File: src/rtl/spi_peripheral_pkg.sv
// Shared constants, state type and frame-validity helper for the SPI register-write target.
package uwasic_spi_pkg;

    localparam logic [6:0] ADDR_EN_OUT_LO = 7'h00;
    localparam logic [6:0] ADDR_EN_OUT_HI = 7'h01;
    localparam logic [6:0] ADDR_EN_PWM_LO = 7'h02;
    localparam logic [6:0] ADDR_EN_PWM_HI = 7'h03;
    localparam logic [6:0] ADDR_DUTY      = 7'h04;

    localparam int FRAME_BITS = 16;
    // One past a full frame: any count that reaches this value marks an overlength frame.
    localparam logic [4:0] CNT_SAT = 5'(FRAME_BITS + 1);

    typedef enum logic [1:0] {
        IDLE   = 2'd0,
        SHIFT  = 2'd1,
        COMMIT = 2'd2
    } state_t;

    function automatic logic frame_is_write(input logic [4:0] cnt,
                                            input logic [15:0] frame,
                                            input logic [6:0] max_addr);
        return (cnt == 5'(FRAME_BITS)) && frame[15] && (frame[14:8] <= max_addr);
    endfunction

endpackage

File: src/rtl/spi_peripheral_if.sv
// SPI pin bundle: the controller drives all three lines, this block only listens.
interface spi_peripheral_if;
    logic sclk;
    logic copi;
    logic ncs;

    modport master (output sclk, output copi, output ncs);
    modport slave  (input sclk, input copi, input ncs);
endinterface

File: src/rtl/spi_peripheral_sync_edge_det.sv
// Synchronizer chain plus history flop for one asynchronous pin, with rise/fall strobes.
module sync_edge_det #(
    parameter int   SYNC_STAGES = 2,
    parameter logic RESET_VAL   = 1'b0
) (
    input  logic clk,
    input  logic rst_n,
    input  logic d,
    output logic level,
    output logic rise,
    output logic fall
);

    logic [SYNC_STAGES-1:0] chain_q;
    logic                   hist_q;

    // NOTE: non-blocking assignments here keep every flop sampling the pre-edge value.
    always_ff @(posedge clk) begin
        if (!rst_n) begin
            chain_q <= {SYNC_STAGES{RESET_VAL}};
            hist_q  <= RESET_VAL;
        end else begin
            chain_q <= {chain_q[SYNC_STAGES-2:0], d};
            hist_q  <= chain_q[SYNC_STAGES-1];
        end
    end

    assign level = chain_q[SYNC_STAGES-1];
    assign rise  = level & ~hist_q;
    assign fall  = ~level & hist_q;

endmodule

File: src/rtl/spi_peripheral.sv
// SPI mode 0 write-only target: collects 16-bit frames and updates five PWM configuration registers.
module spi_peripheral
    import uwasic_spi_pkg::*;
#(
    parameter int         SYNC_STAGES = 2,
    parameter logic [6:0] MAX_ADDR    = 7'h04
) (
    input  logic                   clk,
    input  logic                   rst_n,
    spi_peripheral_if.slave        spi,
    output logic [7:0]             en_reg_out_7_0,
    output logic [7:0]             en_reg_out_15_8,
    output logic [7:0]             en_reg_pwm_7_0,
    output logic [7:0]             en_reg_pwm_15_8,
    output logic [7:0]             pwm_duty_cycle
);

    logic sclk_rise, unused_sclk_level, unused_sclk_fall;
    logic ncs_level, ncs_rise, ncs_fall;
    logic copi_level, unused_copi_rise, unused_copi_fall;

    sync_edge_det #(.SYNC_STAGES(SYNC_STAGES), .RESET_VAL(1'b0)) u_sclk_sync (
        .clk(clk), .rst_n(rst_n), .d(spi.sclk),
        .level(unused_sclk_level), .rise(sclk_rise), .fall(unused_sclk_fall)
    );

    // Chip select resets high so releasing reset never fakes a frame start on an idle bus.
    sync_edge_det #(.SYNC_STAGES(SYNC_STAGES), .RESET_VAL(1'b1)) u_ncs_sync (
        .clk(clk), .rst_n(rst_n), .d(spi.ncs),
        .level(ncs_level), .rise(ncs_rise), .fall(ncs_fall)
    );

    sync_edge_det #(.SYNC_STAGES(SYNC_STAGES), .RESET_VAL(1'b0)) u_copi_sync (
        .clk(clk), .rst_n(rst_n), .d(spi.copi),
        .level(copi_level), .rise(unused_copi_rise), .fall(unused_copi_fall)
    );

    state_t      state;
    logic [4:0]  bit_cnt;
    logic [15:0] shift_q;
    logic        commit;

    always_ff @(posedge clk) begin
        if (!rst_n) begin
            state   <= IDLE;
            bit_cnt <= '0;
            shift_q <= '0;
        end else begin
            case (state)
                IDLE: begin
                    if (ncs_fall) begin
                        state   <= SHIFT;
                        bit_cnt <= '0;
                        shift_q <= '0;
                    end
                end
                SHIFT: begin
                    if (ncs_rise) begin
                        state <= COMMIT;
                    end else if (sclk_rise && !ncs_level) begin
                        shift_q <= {shift_q[14:0], copi_level};
                        if (bit_cnt != CNT_SAT) bit_cnt <= bit_cnt + 5'd1;
                    end
                end
                COMMIT: begin
                    // A new frame may already be starting while this one commits.
                    if (ncs_fall) begin
                        state   <= SHIFT;
                        bit_cnt <= '0;
                        shift_q <= '0;
                    end else begin
                        state <= IDLE;
                    end
                end
                default: state <= IDLE;
            endcase
        end
    end

    assign commit = (state == COMMIT) && frame_is_write(bit_cnt, shift_q, MAX_ADDR);

    // NOTE: these are discrete flops, not a memory array, so they take the reset like any other state.
    always_ff @(posedge clk) begin
        if (!rst_n) begin
            en_reg_out_7_0  <= 8'h00;
            en_reg_out_15_8 <= 8'h00;
            en_reg_pwm_7_0  <= 8'h00;
            en_reg_pwm_15_8 <= 8'h00;
            pwm_duty_cycle  <= 8'h00;
        end else if (commit) begin
            case (shift_q[14:8])
                ADDR_EN_OUT_LO: en_reg_out_7_0  <= shift_q[7:0];
                ADDR_EN_OUT_HI: en_reg_out_15_8 <= shift_q[7:0];
                ADDR_EN_PWM_LO: en_reg_pwm_7_0  <= shift_q[7:0];
                ADDR_EN_PWM_HI: en_reg_pwm_15_8 <= shift_q[7:0];
                ADDR_DUTY:      pwm_duty_cycle  <= shift_q[7:0];
                default: ;
            endcase
        end
    end

endmodule

File: src/flat_wrapper.sv
// flat-port wrapper written by rule: the top's interface ports become plain ports
module spi_peripheral_flat import uwasic_spi_pkg::*;
#(
    parameter int         SYNC_STAGES = 2,
    parameter logic [6:0] MAX_ADDR    = 7'h04
)
  (clk, rst_n, en_reg_out_7_0, en_reg_out_15_8, en_reg_pwm_7_0, en_reg_pwm_15_8, pwm_duty_cycle, spi_sclk, spi_copi, spi_ncs);
  spi_peripheral_if spi_i ();
  input  logic clk;
  input  logic rst_n;
  output logic [7:0] en_reg_out_7_0;
  output logic [7:0] en_reg_out_15_8;
  output logic [7:0] en_reg_pwm_7_0;
  output logic [7:0] en_reg_pwm_15_8;
  output logic [7:0] pwm_duty_cycle;
  input wire logic [$bits(spi_i.sclk)-1:0] spi_sclk;
  input wire logic [$bits(spi_i.copi)-1:0] spi_copi;
  input wire logic [$bits(spi_i.ncs)-1:0] spi_ncs;
  assign spi_i.sclk = spi_sclk;
  assign spi_i.copi = spi_copi;
  assign spi_i.ncs = spi_ncs;
  spi_peripheral #(.SYNC_STAGES(SYNC_STAGES), .MAX_ADDR(MAX_ADDR)) u_core (.clk(clk), .rst_n(rst_n), .spi(spi_i), .en_reg_out_7_0(en_reg_out_7_0), .en_reg_out_15_8(en_reg_out_15_8), .en_reg_pwm_7_0(en_reg_pwm_7_0), .en_reg_pwm_15_8(en_reg_pwm_15_8), .pwm_duty_cycle(pwm_duty_cycle));
endmodule
File: config.mk
export PLATFORM = ihp-sg13g2
export DESIGN_NAME = spi_peripheral_flat
export DESIGN_NICKNAME = d
export VERILOG_FILES = /design/src/rtl/spi_peripheral_pkg.sv /design/src/rtl/spi_peripheral_if.sv /design/src/rtl/spi_peripheral_sync_edge_det.sv /design/src/rtl/spi_peripheral.sv /design/src/flat_wrapper.sv
export SDC_FILE = /design/constraint.sdc
export NUM_CORES = 1
export LEC_CHECK = 0
export BUFFER_PORTS_ARGS = -buffer_cell sg13g2_buf_2
export CORE_ASPECT_RATIO = 0.9
export CORE_MARGIN = 24
export CORE_UTILIZATION = 41
export CTS_BUF_LIST = sg13g2_buf_8
export DETAILED_ROUTE_END_ITERATION = 8
export HOLD_SLACK_MARGIN = 0.03
export REMOVE_ABC_BUFFERS = 1
export SYNTH_ARGS = -nofsm -noshare
export SYNTH_HDL_FRONTEND = slang
export SYNTH_SLANG_ARGS = --single-unit
File: constraint.sdc
create_clock -name clk -period 1.6 [get_ports clk]
set_clock_uncertainty 0.2 [all_clocks]
set_input_delay 0.08 -clock clk [delete_from_list [all_inputs] [get_ports clk]]
set_output_delay 0.08 -clock clk [all_outputs]
set_load 0.005 [all_outputs]
# Yosys cells after proc, flatten, opt, wreduce, memory -nomap -nowiden

Cells that the tools add are included.

Register bits after elaboration: 71
Input bits: 5
Output and inout port bits: 40
Logic and storage cells: 65

Add/subtract/negate cells: 1
Magnitude comparators: 1
Eq/ne operators: 14
Mux-type cells: 13
Bitwise logic cells: 6
Reductions and logical operators: 17

Operators with widths:

| kind                                                            | count |
|---|---|
| two-way mux 16 bit                                              | 3 |
| one-hot mux 16 bit (2 select lines)                             | 1 |
| two-way mux 5 bit                                               | 4 |
| == test 7 x 2 -> 1 bit (second input constant)                  | 2 |
| AND reduction 2 bit                                             | 6 |
| != test 2 x 1 -> 1 bit (second input constant)                  | 5 |
| one-hot mux 5 bit (2 select lines)                              | 1 |
| == test 7 x 1 -> 1 bit (second input constant)                  | 1 |
| == test 7 x 3 -> 1 bit (second input constant)                  | 1 |
| less-or-equal comparator 7 x 3 -> 1 bit (second input constant) | 1 |
| zero test 7 bit                                                 | 1 |
| one-hot mux 2 bit (3 select lines)                              | 1 |
| adder 5 x 1 -> 5 bit (second input constant)                    | 1 |
| == test 5 bit (second input constant)                           | 1 |
| != test 5 bit (second input constant)                           | 1 |
| AND reduction 5 bit                                             | 1 |
| logical AND 1 bit                                               | 4 |
| two-way mux 2 bit                                               | 2 |
| AND reduction 4 bit                                             | 1 |
| bitwise AND 1 bit                                               | 3 |
| inverter 1 bit                                                  | 3 |
| == test 2 x 1 -> 1 bit (second input constant)                  | 1 |
| == test 2 bit (second input constant)                           | 1 |
| zero test 2 bit                                                 | 1 |
| 5 further kinds                                                 | 5 |

# Longest topological paths before layout

Gate-level depths: netlist of run 1.

Depth after elaboration: 6
Mapped depth: 7
Mapped depth without buffers: 4

# Modules after synthesis

Synthesis of run 1 repeated with hierarchy kept, for this count alone.

Cells, all modules: 299
Area, all modules: 6,181.6 um^2

Modules (own cells, without submodules):

| module         | times used | cells an instance | area an instance (um^2) | seq. area each (um^2) |
|---|---|---|---|---|
| spi_peripheral | 1          | 272               | 5,561.1                 | 3,086.3 |
| sync_edge_det  | 3          | 9                 | 206.8                   | 147.0 |

# Worst setup path after synthesis of run 1

No wires, ideal clock.

Path type: reg-to-reg
Start: register u_core.state[0]
End: register u_core.shift_q[7]
Setup time: 0.122 ns
Arrival: 0.907 ns
Required time: 1.278 ns
Path slack: 0.371 ns
Stages on the path, launching flop included: 8
Buffers on the path: 3
Clock period less this slack: 1.229 ns
Cells stage by stage: dfrbpq_1 nor2b_1 buf_2 a22oi_1 nor2_2 buf_8 buf_8 mux2_1

Word-level cells in the longest chain between the ends: 4
Elaborated cells between the ends (all ways): 10
Classes of those cells: eq/ne: 5; mux: 1; reduce/logical: 4

RTL lines:

| element                                                                       | RTL line             | RTL |
|---|---|---|
| from (decl)                                                                   | spi_peripheral.sv:38 | `state_t state;` |
| from (signal assigned)                                                        | spi_peripheral.sv:45 | `state <= IDLE;` |
| from (signal assigned)                                                        | spi_peripheral.sv:52 | `state <= SHIFT;` |
| from (signal assigned)                                                        | spi_peripheral.sv:59 | `state <= COMMIT;` |
| == test 2 bit or zero test 2 bit (tied branches)                              | spi_peripheral.sv:49 | `case (state)` |
| OR reduction 2 bit (no source line)                                           | n/a                  |  |
| != test 2 x 1 -> 1 bit (no source line) or nonzero test 2 bit (tied branches) | n/a                  |  |
| AND reduction 4 bit (no source line)                                          | n/a                  |  |
| to (signal assigned)                                                          | spi_peripheral.sv:61 | `shift_q <= {shift_q[14:0], copi_level};` |
| to (decl)                                                                     | spi_peripheral.sv:40 | `logic [15:0] shift_q;` |

Parallel ways exist; a longest one is shown, timed or not.
A chain may end at the register's enable or synchronous reset.

# Worst setup path after layout of run 1

Start: register u_core.bit_cnt[0]
End: register u_core.pwm_duty_cycle[4]

Word-level cells in the longest chain between the ends: 5

RTL lines:

| element                              | RTL line                 | RTL |
|---|---|---|
| from (decl)                          | spi_peripheral.sv:39     | `logic [4:0] bit_cnt;` |
| from (signal assigned)               | spi_peripheral.sv:62     | `if (bit_cnt != CNT_SAT) bit_cnt <= bit_cnt + 5'd1;` |
| == test 5 bit                        | spi_peripheral_pkg.sv:23 | `return (cnt == 5'(FRAME_BITS)) && frame[15] && (frame[14:8] <= max_addr);` |
| logical AND 1 bit (2 in series)      | spi_peripheral_pkg.sv:23 |  |
| logical AND 1 bit                    | spi_peripheral.sv:80     | `assign commit = (state == COMMIT) && frame_is_write(bit_cnt, shift_q, MAX_ADDR);` |
| AND reduction 2 bit (no source line) | n/a                      |  |
| to (signal assigned)                 | spi_peripheral.sv:96     | `ADDR_DUTY: pwm_duty_cycle <= shift_q[7:0];` |
| to (decl)                            | spi_peripheral.sv:15     | `output logic [7:0] pwm_duty_cycle` |

No other way between the ends.

==> results of run 1 <==
[power breakdown]
part | switching (mW) | total (mW) | internal, mW
sequential | 0.00374 | 2.41 | 2.41
combinational | 0.0515 | 0.0839 | 0.0323
clock | 0.477 | 1.27 | 0.788
total | 0.532 | 3.76 | 3.23
[flip-flops by register name (all words and copies together), names as in the netlist, 5 cells and up]
signal	count
u_core.en_reg_pwm_7_0	8
u_core.pwm_duty_cycle	8
u_core.en_reg_out_7_0	8
u_core.en_reg_pwm_15_8	8
u_core.shift_q	16
u_core.en_reg_out_15_8	8
u_core.bit_cnt	5
[cells in the mapped netlist (all sizes together), types with 2 or more instances]
cell type,n,share of area [%]
nand2b,7,1.0
nor2,9,1.1
o21ai,4,0.60
mux2,57,17
a21oi,2,0.30
a22oi,4,0.71
nand4,7,1.3
nor3,2,0.30
inv,4,0.36
buf,25,4.7
nor4,3,0.90
nand2,7,0.84
and3,2,0.42
dfrbpq,71,57
and2,77,11
nor2b,7,1.0
[repair_timing]
action | CTS | global route
hold endpoints to repair | 5 | 0
setup buffers | 1 | 0
endpoints found under the setup margin | 4 | 0
hold buffers | 4 | 0
[critical path, delay by kind of cell (launching register included)]
kind | cells | cell delay [ns]
simple gates | 3 | 0.52
buf+inv | 2 | 0.26
flops | 1 | 0.23
mux | 1 | 0.15
[layout make-up]
cell class              count  area, um^2
clock buffers              17         401
tie cells                  71         515
clock inverters             9        49.0
multi-input cells         191        2280
fillers                   787        6580
flip-flops and latches     71        3480
repair buffers             77         719
inverters                   4        21.8
[per-layer routing]
metal | wire, um | part of all wire [%]
Metal2 | 5390 | 54
Metal3 | 4500 | 45
Metal4 | 83 | 0.83
Metal5 | 0 | 0
[worst paths after layout]
| path | end | from | slack [ns] |
|---|---|---|---|
| setup reg to reg | u_core.pwm_duty_cycle[4]$_SDFFE_PN0P_ | u_core.bit_cnt[0]$_SDFFE_PN0P_ | 0.14 |
| hold / removal | u_core.u_copi_sync.chain_q[1]$_SDFF_PN0_ | u_core.u_copi_sync.chain_q[0]$_SDFF_PN0_ | 0.06 |
| setup / recovery | u_core.pwm_duty_cycle[4]$_SDFFE_PN0P_ | u_core.bit_cnt[0]$_SDFFE_PN0P_ | 0.14 |
| hold reg to reg | u_core.u_copi_sync.chain_q[1]$_SDFF_PN0_ | u_core.u_copi_sync.chain_q[0]$_SDFF_PN0_ | 0.06 |
[metrics by stage]
stage	setup slack, ns	power, mW	utilization [%]	std cells	instance area (um^2)
2_1_floorplan	-0.0790	2.47	-	337	6300
3_3_place_gp	0.0458	2.51	49.4	409	6940
3_5_place_dp	0.0186	2.51	49.4	409	6940
4_1_cts	0.178	3.79	53.2	440	7470
5_1_grt	0.0584	3.88	53.2	440	7470
6_report	0.143	3.76	53.2	440	7470
[cells by family after synthesis]
| family | synth area share [%] |
|---|---|
| simple gates | 19.0 |
| flops | 57.2 |
| mux | 17.0 |
| buf+inv | 5.05 |
| compound gates | 1.61 |
| other cells | 0.119 |
==> qor.yml, run 1 <==
grtUsagemetal4_pct: 0
drtIter0Drc: 112
via_count: 2197
wl_per_cell_um: 22.7
syn_area_um2: 6080
syn_inst: 292
start_kind: "register"
violations: "fanout limit"
cts-htree-levels: 4
final_common_cell: "and2_1"
maxCapViolCount: 0
syn2layout_area_growth_pct: 22.9
powerDensity_nw_per_um2: 503
dieArea_um2: 28800
grt_use_metal2_pct: 12.2
io_buffers: 44
fmax_mhz: 687
first_global_vias: 2366
post_cts_resize_count: 0
hpwl_um: 7400
clk_pin_slew_worst_paths_ns: 0.03
top_usage_layer: "Metal2"
critPathMaxFanout: 8
num_rows: 29
n_antenna_cell: 0
grt_usage_pct: 5.00
clock_sinks: 71
core_area_um2: 14000
outcome: "complete, but fails checks"
grt_max_degree: 17
tightest_slew_ns: 0.373
cts_buffers: 17
ys_ff_latch: 71
syn_area_per_cell_um2: 20.8
drive_above_1_share_pct: 15.7
holdCritPathClass: "reg -> reg"
ys.flop_type: "dfrbpq_1"
min_period_ns: 1.46
path_cells: "nand2b_1 -> nor4_2 -> nand4_1 -> buf_4 -> buf_1 -> mux2_1"
slew_headroom_pct: 85.1
cts_root_buffer: "buf_8"
vdd_drop_max_uv: 3740
first_pass_iters: 4
place_congestion: 0.505
drv_fanout: 1
hold_viol: 0
period_share_pct: 91.0
grt_antenna_before_repair: 0
top_level_ports: 45
cp.required_ns: 1.50
ys_warn_count: 1
final_cell_mix: "77 x and2_1, 71 x dfrbpq_1, 71 x tiehi"
fp.dieH_um: 163
grt_pass1_wl_um: 15900
drc: 0
min_path_cells: 1
arrival_ns: 1.36
worstSetupEndpointType: "register"
fin_tns_setup_ns: 0
criticalPathCategory: "reg -> reg"
use_metal3_pct: 8.26
clk_latency_ns: 0.22
overflow: 0
ys_seq_area_share_pct: 57.2
antenna_left: 0
slowest_delay_ns: 0.23
start_util_pct: 43.3
slowest_stage: "dfrbpq_1"
cts_tree: "built"
drv_slew: 0
routed_via_density: 4.99
holdWs_ns: 0.0614
die_x_um: 176
routed_wl_um: 9970
tap_cells: 0
final_nets: 438
setup_viol: 0
r2r_cells: 6
clk_path_buf_depth: 2
synth_cell_type_count: 25
rsz0062_at_grt: "no"
total_leakage_power_nw: 450
Note: power is estimated with default switching activity, not from simulation.
==> inputs of run 2 (changes only) <==
Settings changed: ABC_AREA from default to 1, CORE_UTILIZATION 41 to 40, CTS_CLUSTER_DIAMETER from default to 50.
==> run 2 against run 1 <==
Effect of this change:
- the flow still finishes with violations (fanout limit)
- clock power barely moved
- count of clock-buffer cells in the layout is the same
- critical path type unchanged
- worst setup slack better by 0.034 ns
- worst hold slack got worse by 0.012 ns
- largest cell class unchanged
- combinational power up 79%
==> qor.yml, run 2 <==
period_share_pct: 88.9  # -2.1 points
rr_startpoint: "u_core.bit_cnt[4]$_SDFFE_PN0P_"
hold_viol: 0  # unchanged
start_util_pct: 41.3  # -1.9 points
drc: 0  # unchanged
grt_pass1_wl_um: 17200  # +7.9%
ys_warn_count: 1  # unchanged
drt-metal2-wl_um: 5830  # +8.2%
via_count: 2789  # +27%
vdd_drop_max_uv: 8370  # +120%
slew_headroom_pct: 89.8  # +4.7 points
dr_wl_metal4_um: 152  # +83%
grt_max_degree: 17  # unchanged
worst-path-buf-inv: 3  # +1
min_period_ns: 1.42  # -0.0335 ns
overflow: 0  # unchanged
arrival_ns: 1.32  # -0.04 ns
drv_slew: 0  # unchanged
outcome: "complete, but fails checks"
powerDensity_nw_per_um2: 513  # +1.9%
finalPower_mw: 3.89  # +3.5%
synth_cell_type_count: 23  # -8.0%
final_common_cell: "nand2_1"
worstSetupEndpointType: "register"
num_rows: 30  # +3.4%
total_leakage_power_nw: 476  # +5.8%
netlist_top_cells_area: "dfrbpq_1 57%, nand2_1 8.7%, a21oi_1 7.1%, nand3_1 4.8%, inv_1 3.9%"
holdCritPathClass: "reg -> reg"
rsz0062_at_grt: "no"
cts_tree: "built"
clk_latency_ns: 0.23  # about the same
tightest_slew_ns: 0.255  # -0.117 ns
critPathMaxFanout: 8  # unchanged
cp-startpoint: "u_core.bit_cnt[4]$_SDFFE_PN0P_"
final_cell_mix: "73 x nand2_1, 71 x dfrbpq_1, 71 x tiehi"
dieArea_um2: 29400  # +2.0%
largest_reg_flops: 16  # unchanged
core_area_um2: 14800  # +5.0%
setup_viol: 0  # unchanged
dpl.cell_count: 512  # +25%
first_global_vias: 2855  # +21%
synth_most_common_cell: "nand2_1"
grt_usage_pct: 5.23  # +0.23 points
wl_per_cell_um: 19.8  # -13%
dr_wl_metal3_um: 4810  # +6.8%
routed_via_density: 5.12  # +2.5%
ys_ff_latch: 71  # unchanged
first_pass_iters: 4  # unchanged
criticalPathCategory: "reg -> reg"
cts_root_buffer: "buf_8"
n_antenna_cell: 0  # unchanged
tap_cells: 0  # unchanged
die_x_um: 178  # +1.0%
maxCapViolCount: 0  # unchanged
regMostFlops: "u_core.shift_q"
grt_antenna_before_repair: 0  # unchanged
ys.flop_type: "dfrbpq_1"
fmax_mhz: 703  # +2.4%
drv_fanout: 1  # unchanged
top_level_ports: 45  # unchanged
min_from: "u_core.u_copi_sync.chain_q[0]$_SDFF_PN0_"
postLayoutCellArea_um2: 7580  # +1.6%
place_congestion: 0.480  # -4.9%
antenna_left: 0  # unchanged
cts_buffers: 17  # unchanged
hpwl_um: 8160  # +10%
path_cells: "nand2_1 -> inv_1 -> nand2_1 -> nor3_2 -> nand2_2 -> inv_2 -> buf_2 -> nand2_2 -> nand2_1 -> a21oi_1"
violations: "fanout limit"
synth_common_cells: "73 x nand2_1, 71 x dfrbpq_1, 48 x a21oi_1"
holdWs_ns: 0.0497  # -0.0117 ns
final_nets: 543  # +24%
synth_top_area_cell: "dfrbpq_1"
drive_above_1_share_pct: 15.4  # -0.27 points
clk_path_buf_depth: 2  # unchanged
num-fill-cells: 877  # +11%
clk_pin_slew_worst_paths_ns: 0.03  # about the same
drtIter0Drc: 157  # +40%
yosys.area.top_type_share_pct: 57.1  # -0.15 points
cp_common_cell: "nand2_1"
cp.required_ns: 1.50  # about the same
slowest_stage: "dfrbpq_1"
io_buffers: 44  # unchanged
routed_wl_um: 10800  # +8.2%
syn_area_per_cell_um2: 15.8  # -24%
cp_top_family: "simple AND/OR/NAND/NOR gates"
instances_no_fill: 545  # +24%
start_kind: "register"
ys_seq_area_share_pct: 57.1  # -0.15 points
cts-htree-levels: 4  # unchanged
top_layer: "Metal4"
fp.dieH_um: 165  # +0.98%
placed_cell_area_um2: 7040  # +1.4%
clock_sinks: 71  # unchanged
syn2layout_area_growth_pct: 24.5
fin_tns_setup_ns: 0  # unchanged
slowest_delay_ns: 0.22  # about the same
syn_inst: 386  # +32%
syn_area_um2: 6090  # +0.27%
==> run 2: tightest hold or removal path, cell delays in order, from the launching register on <==
cell	delay [ns]
dfrbpq_1	0.16
nand2_1	0.03
inv_1	0.02
==> run 2: logic make-up (layout without fill, tap and decap cells) <==
| kind of cell | after synthesis | in the layout | synth area share, % |
|---|---|---|---|
| AOI/OAI and AO/OA | 60 | 60 | 9.17 |
| buffers and inverters | 65 | 154 | 7.30 |
| and+or+nand+nor | 189 | 189 | 26.3 |
| DFF | 71 | 71 | 57.1 |
| other | 1 | 71 | 0.119 |
==> run 2: path summary, 6_finish.rpt <==
path         slack, ns                                  endpoint  cells past startpoint
min reg2reg       0.05  u_core.u_copi_sync.chain_q[1]$_SDFF_PN0_                      2
max reg2reg       0.18     u_core.en_reg_pwm_7_0[0]$_SDFFE_PN0P_                     10
max               0.18     u_core.en_reg_pwm_7_0[0]$_SDFFE_PN0P_                     10
min               0.05  u_core.u_copi_sync.chain_q[1]$_SDFF_PN0_                      2
==> run 2: what timing repair did <==
item,4_1_cts,5_1_grt
hold buffers,5,0
endpoints found under the setup margin,0,8
gates resized for setup,0,1
endpoints found under the hold margin,8,0
setup buffers,0,2
==> run 2: metal layers <==
layer / vias to the layer above / track usage, %
Metal5: - / 0
Metal4: 0 / 0.0314
Metal3: 41 / 8.52
Metal2: 1212 / 12.9
Metal1: 1536 / -
==> run 2: where the power goes <==
group	internal, mW	switching, mW	total [mW]
Clock	0.789	0.501	1.29
Sequential	2.43	0.0197	2.45
Combinational	0.0446	0.105	0.150
==> run 2: layout make-up <==
class / instances / area, um^2 / share of cell area [%]
tie cells: 71 / 515 / 6.79
repair buffers: 80 / 709 / 9.35
clock buffers: 17 / 401 / 5.29
inverters: 48 / 269 / 3.54
clock inverters: 9 / 49.0 / 0.646
flip-flops and latches: 71 / 3480 / 45.9
multi-input cells: 249 / 2160 / 28.5
==> run 2: metrics by stage <==
stage | setup slack [ns] | util [%]
after floorplan | -0.164 | -
after global placement | 0.183 | 47.7
after detailed placement | 0.114 | 47.7
after CTS | 0.104 | 51.3
after global routing | 0.0358 | 51.4
final | 0.177 | 51.4
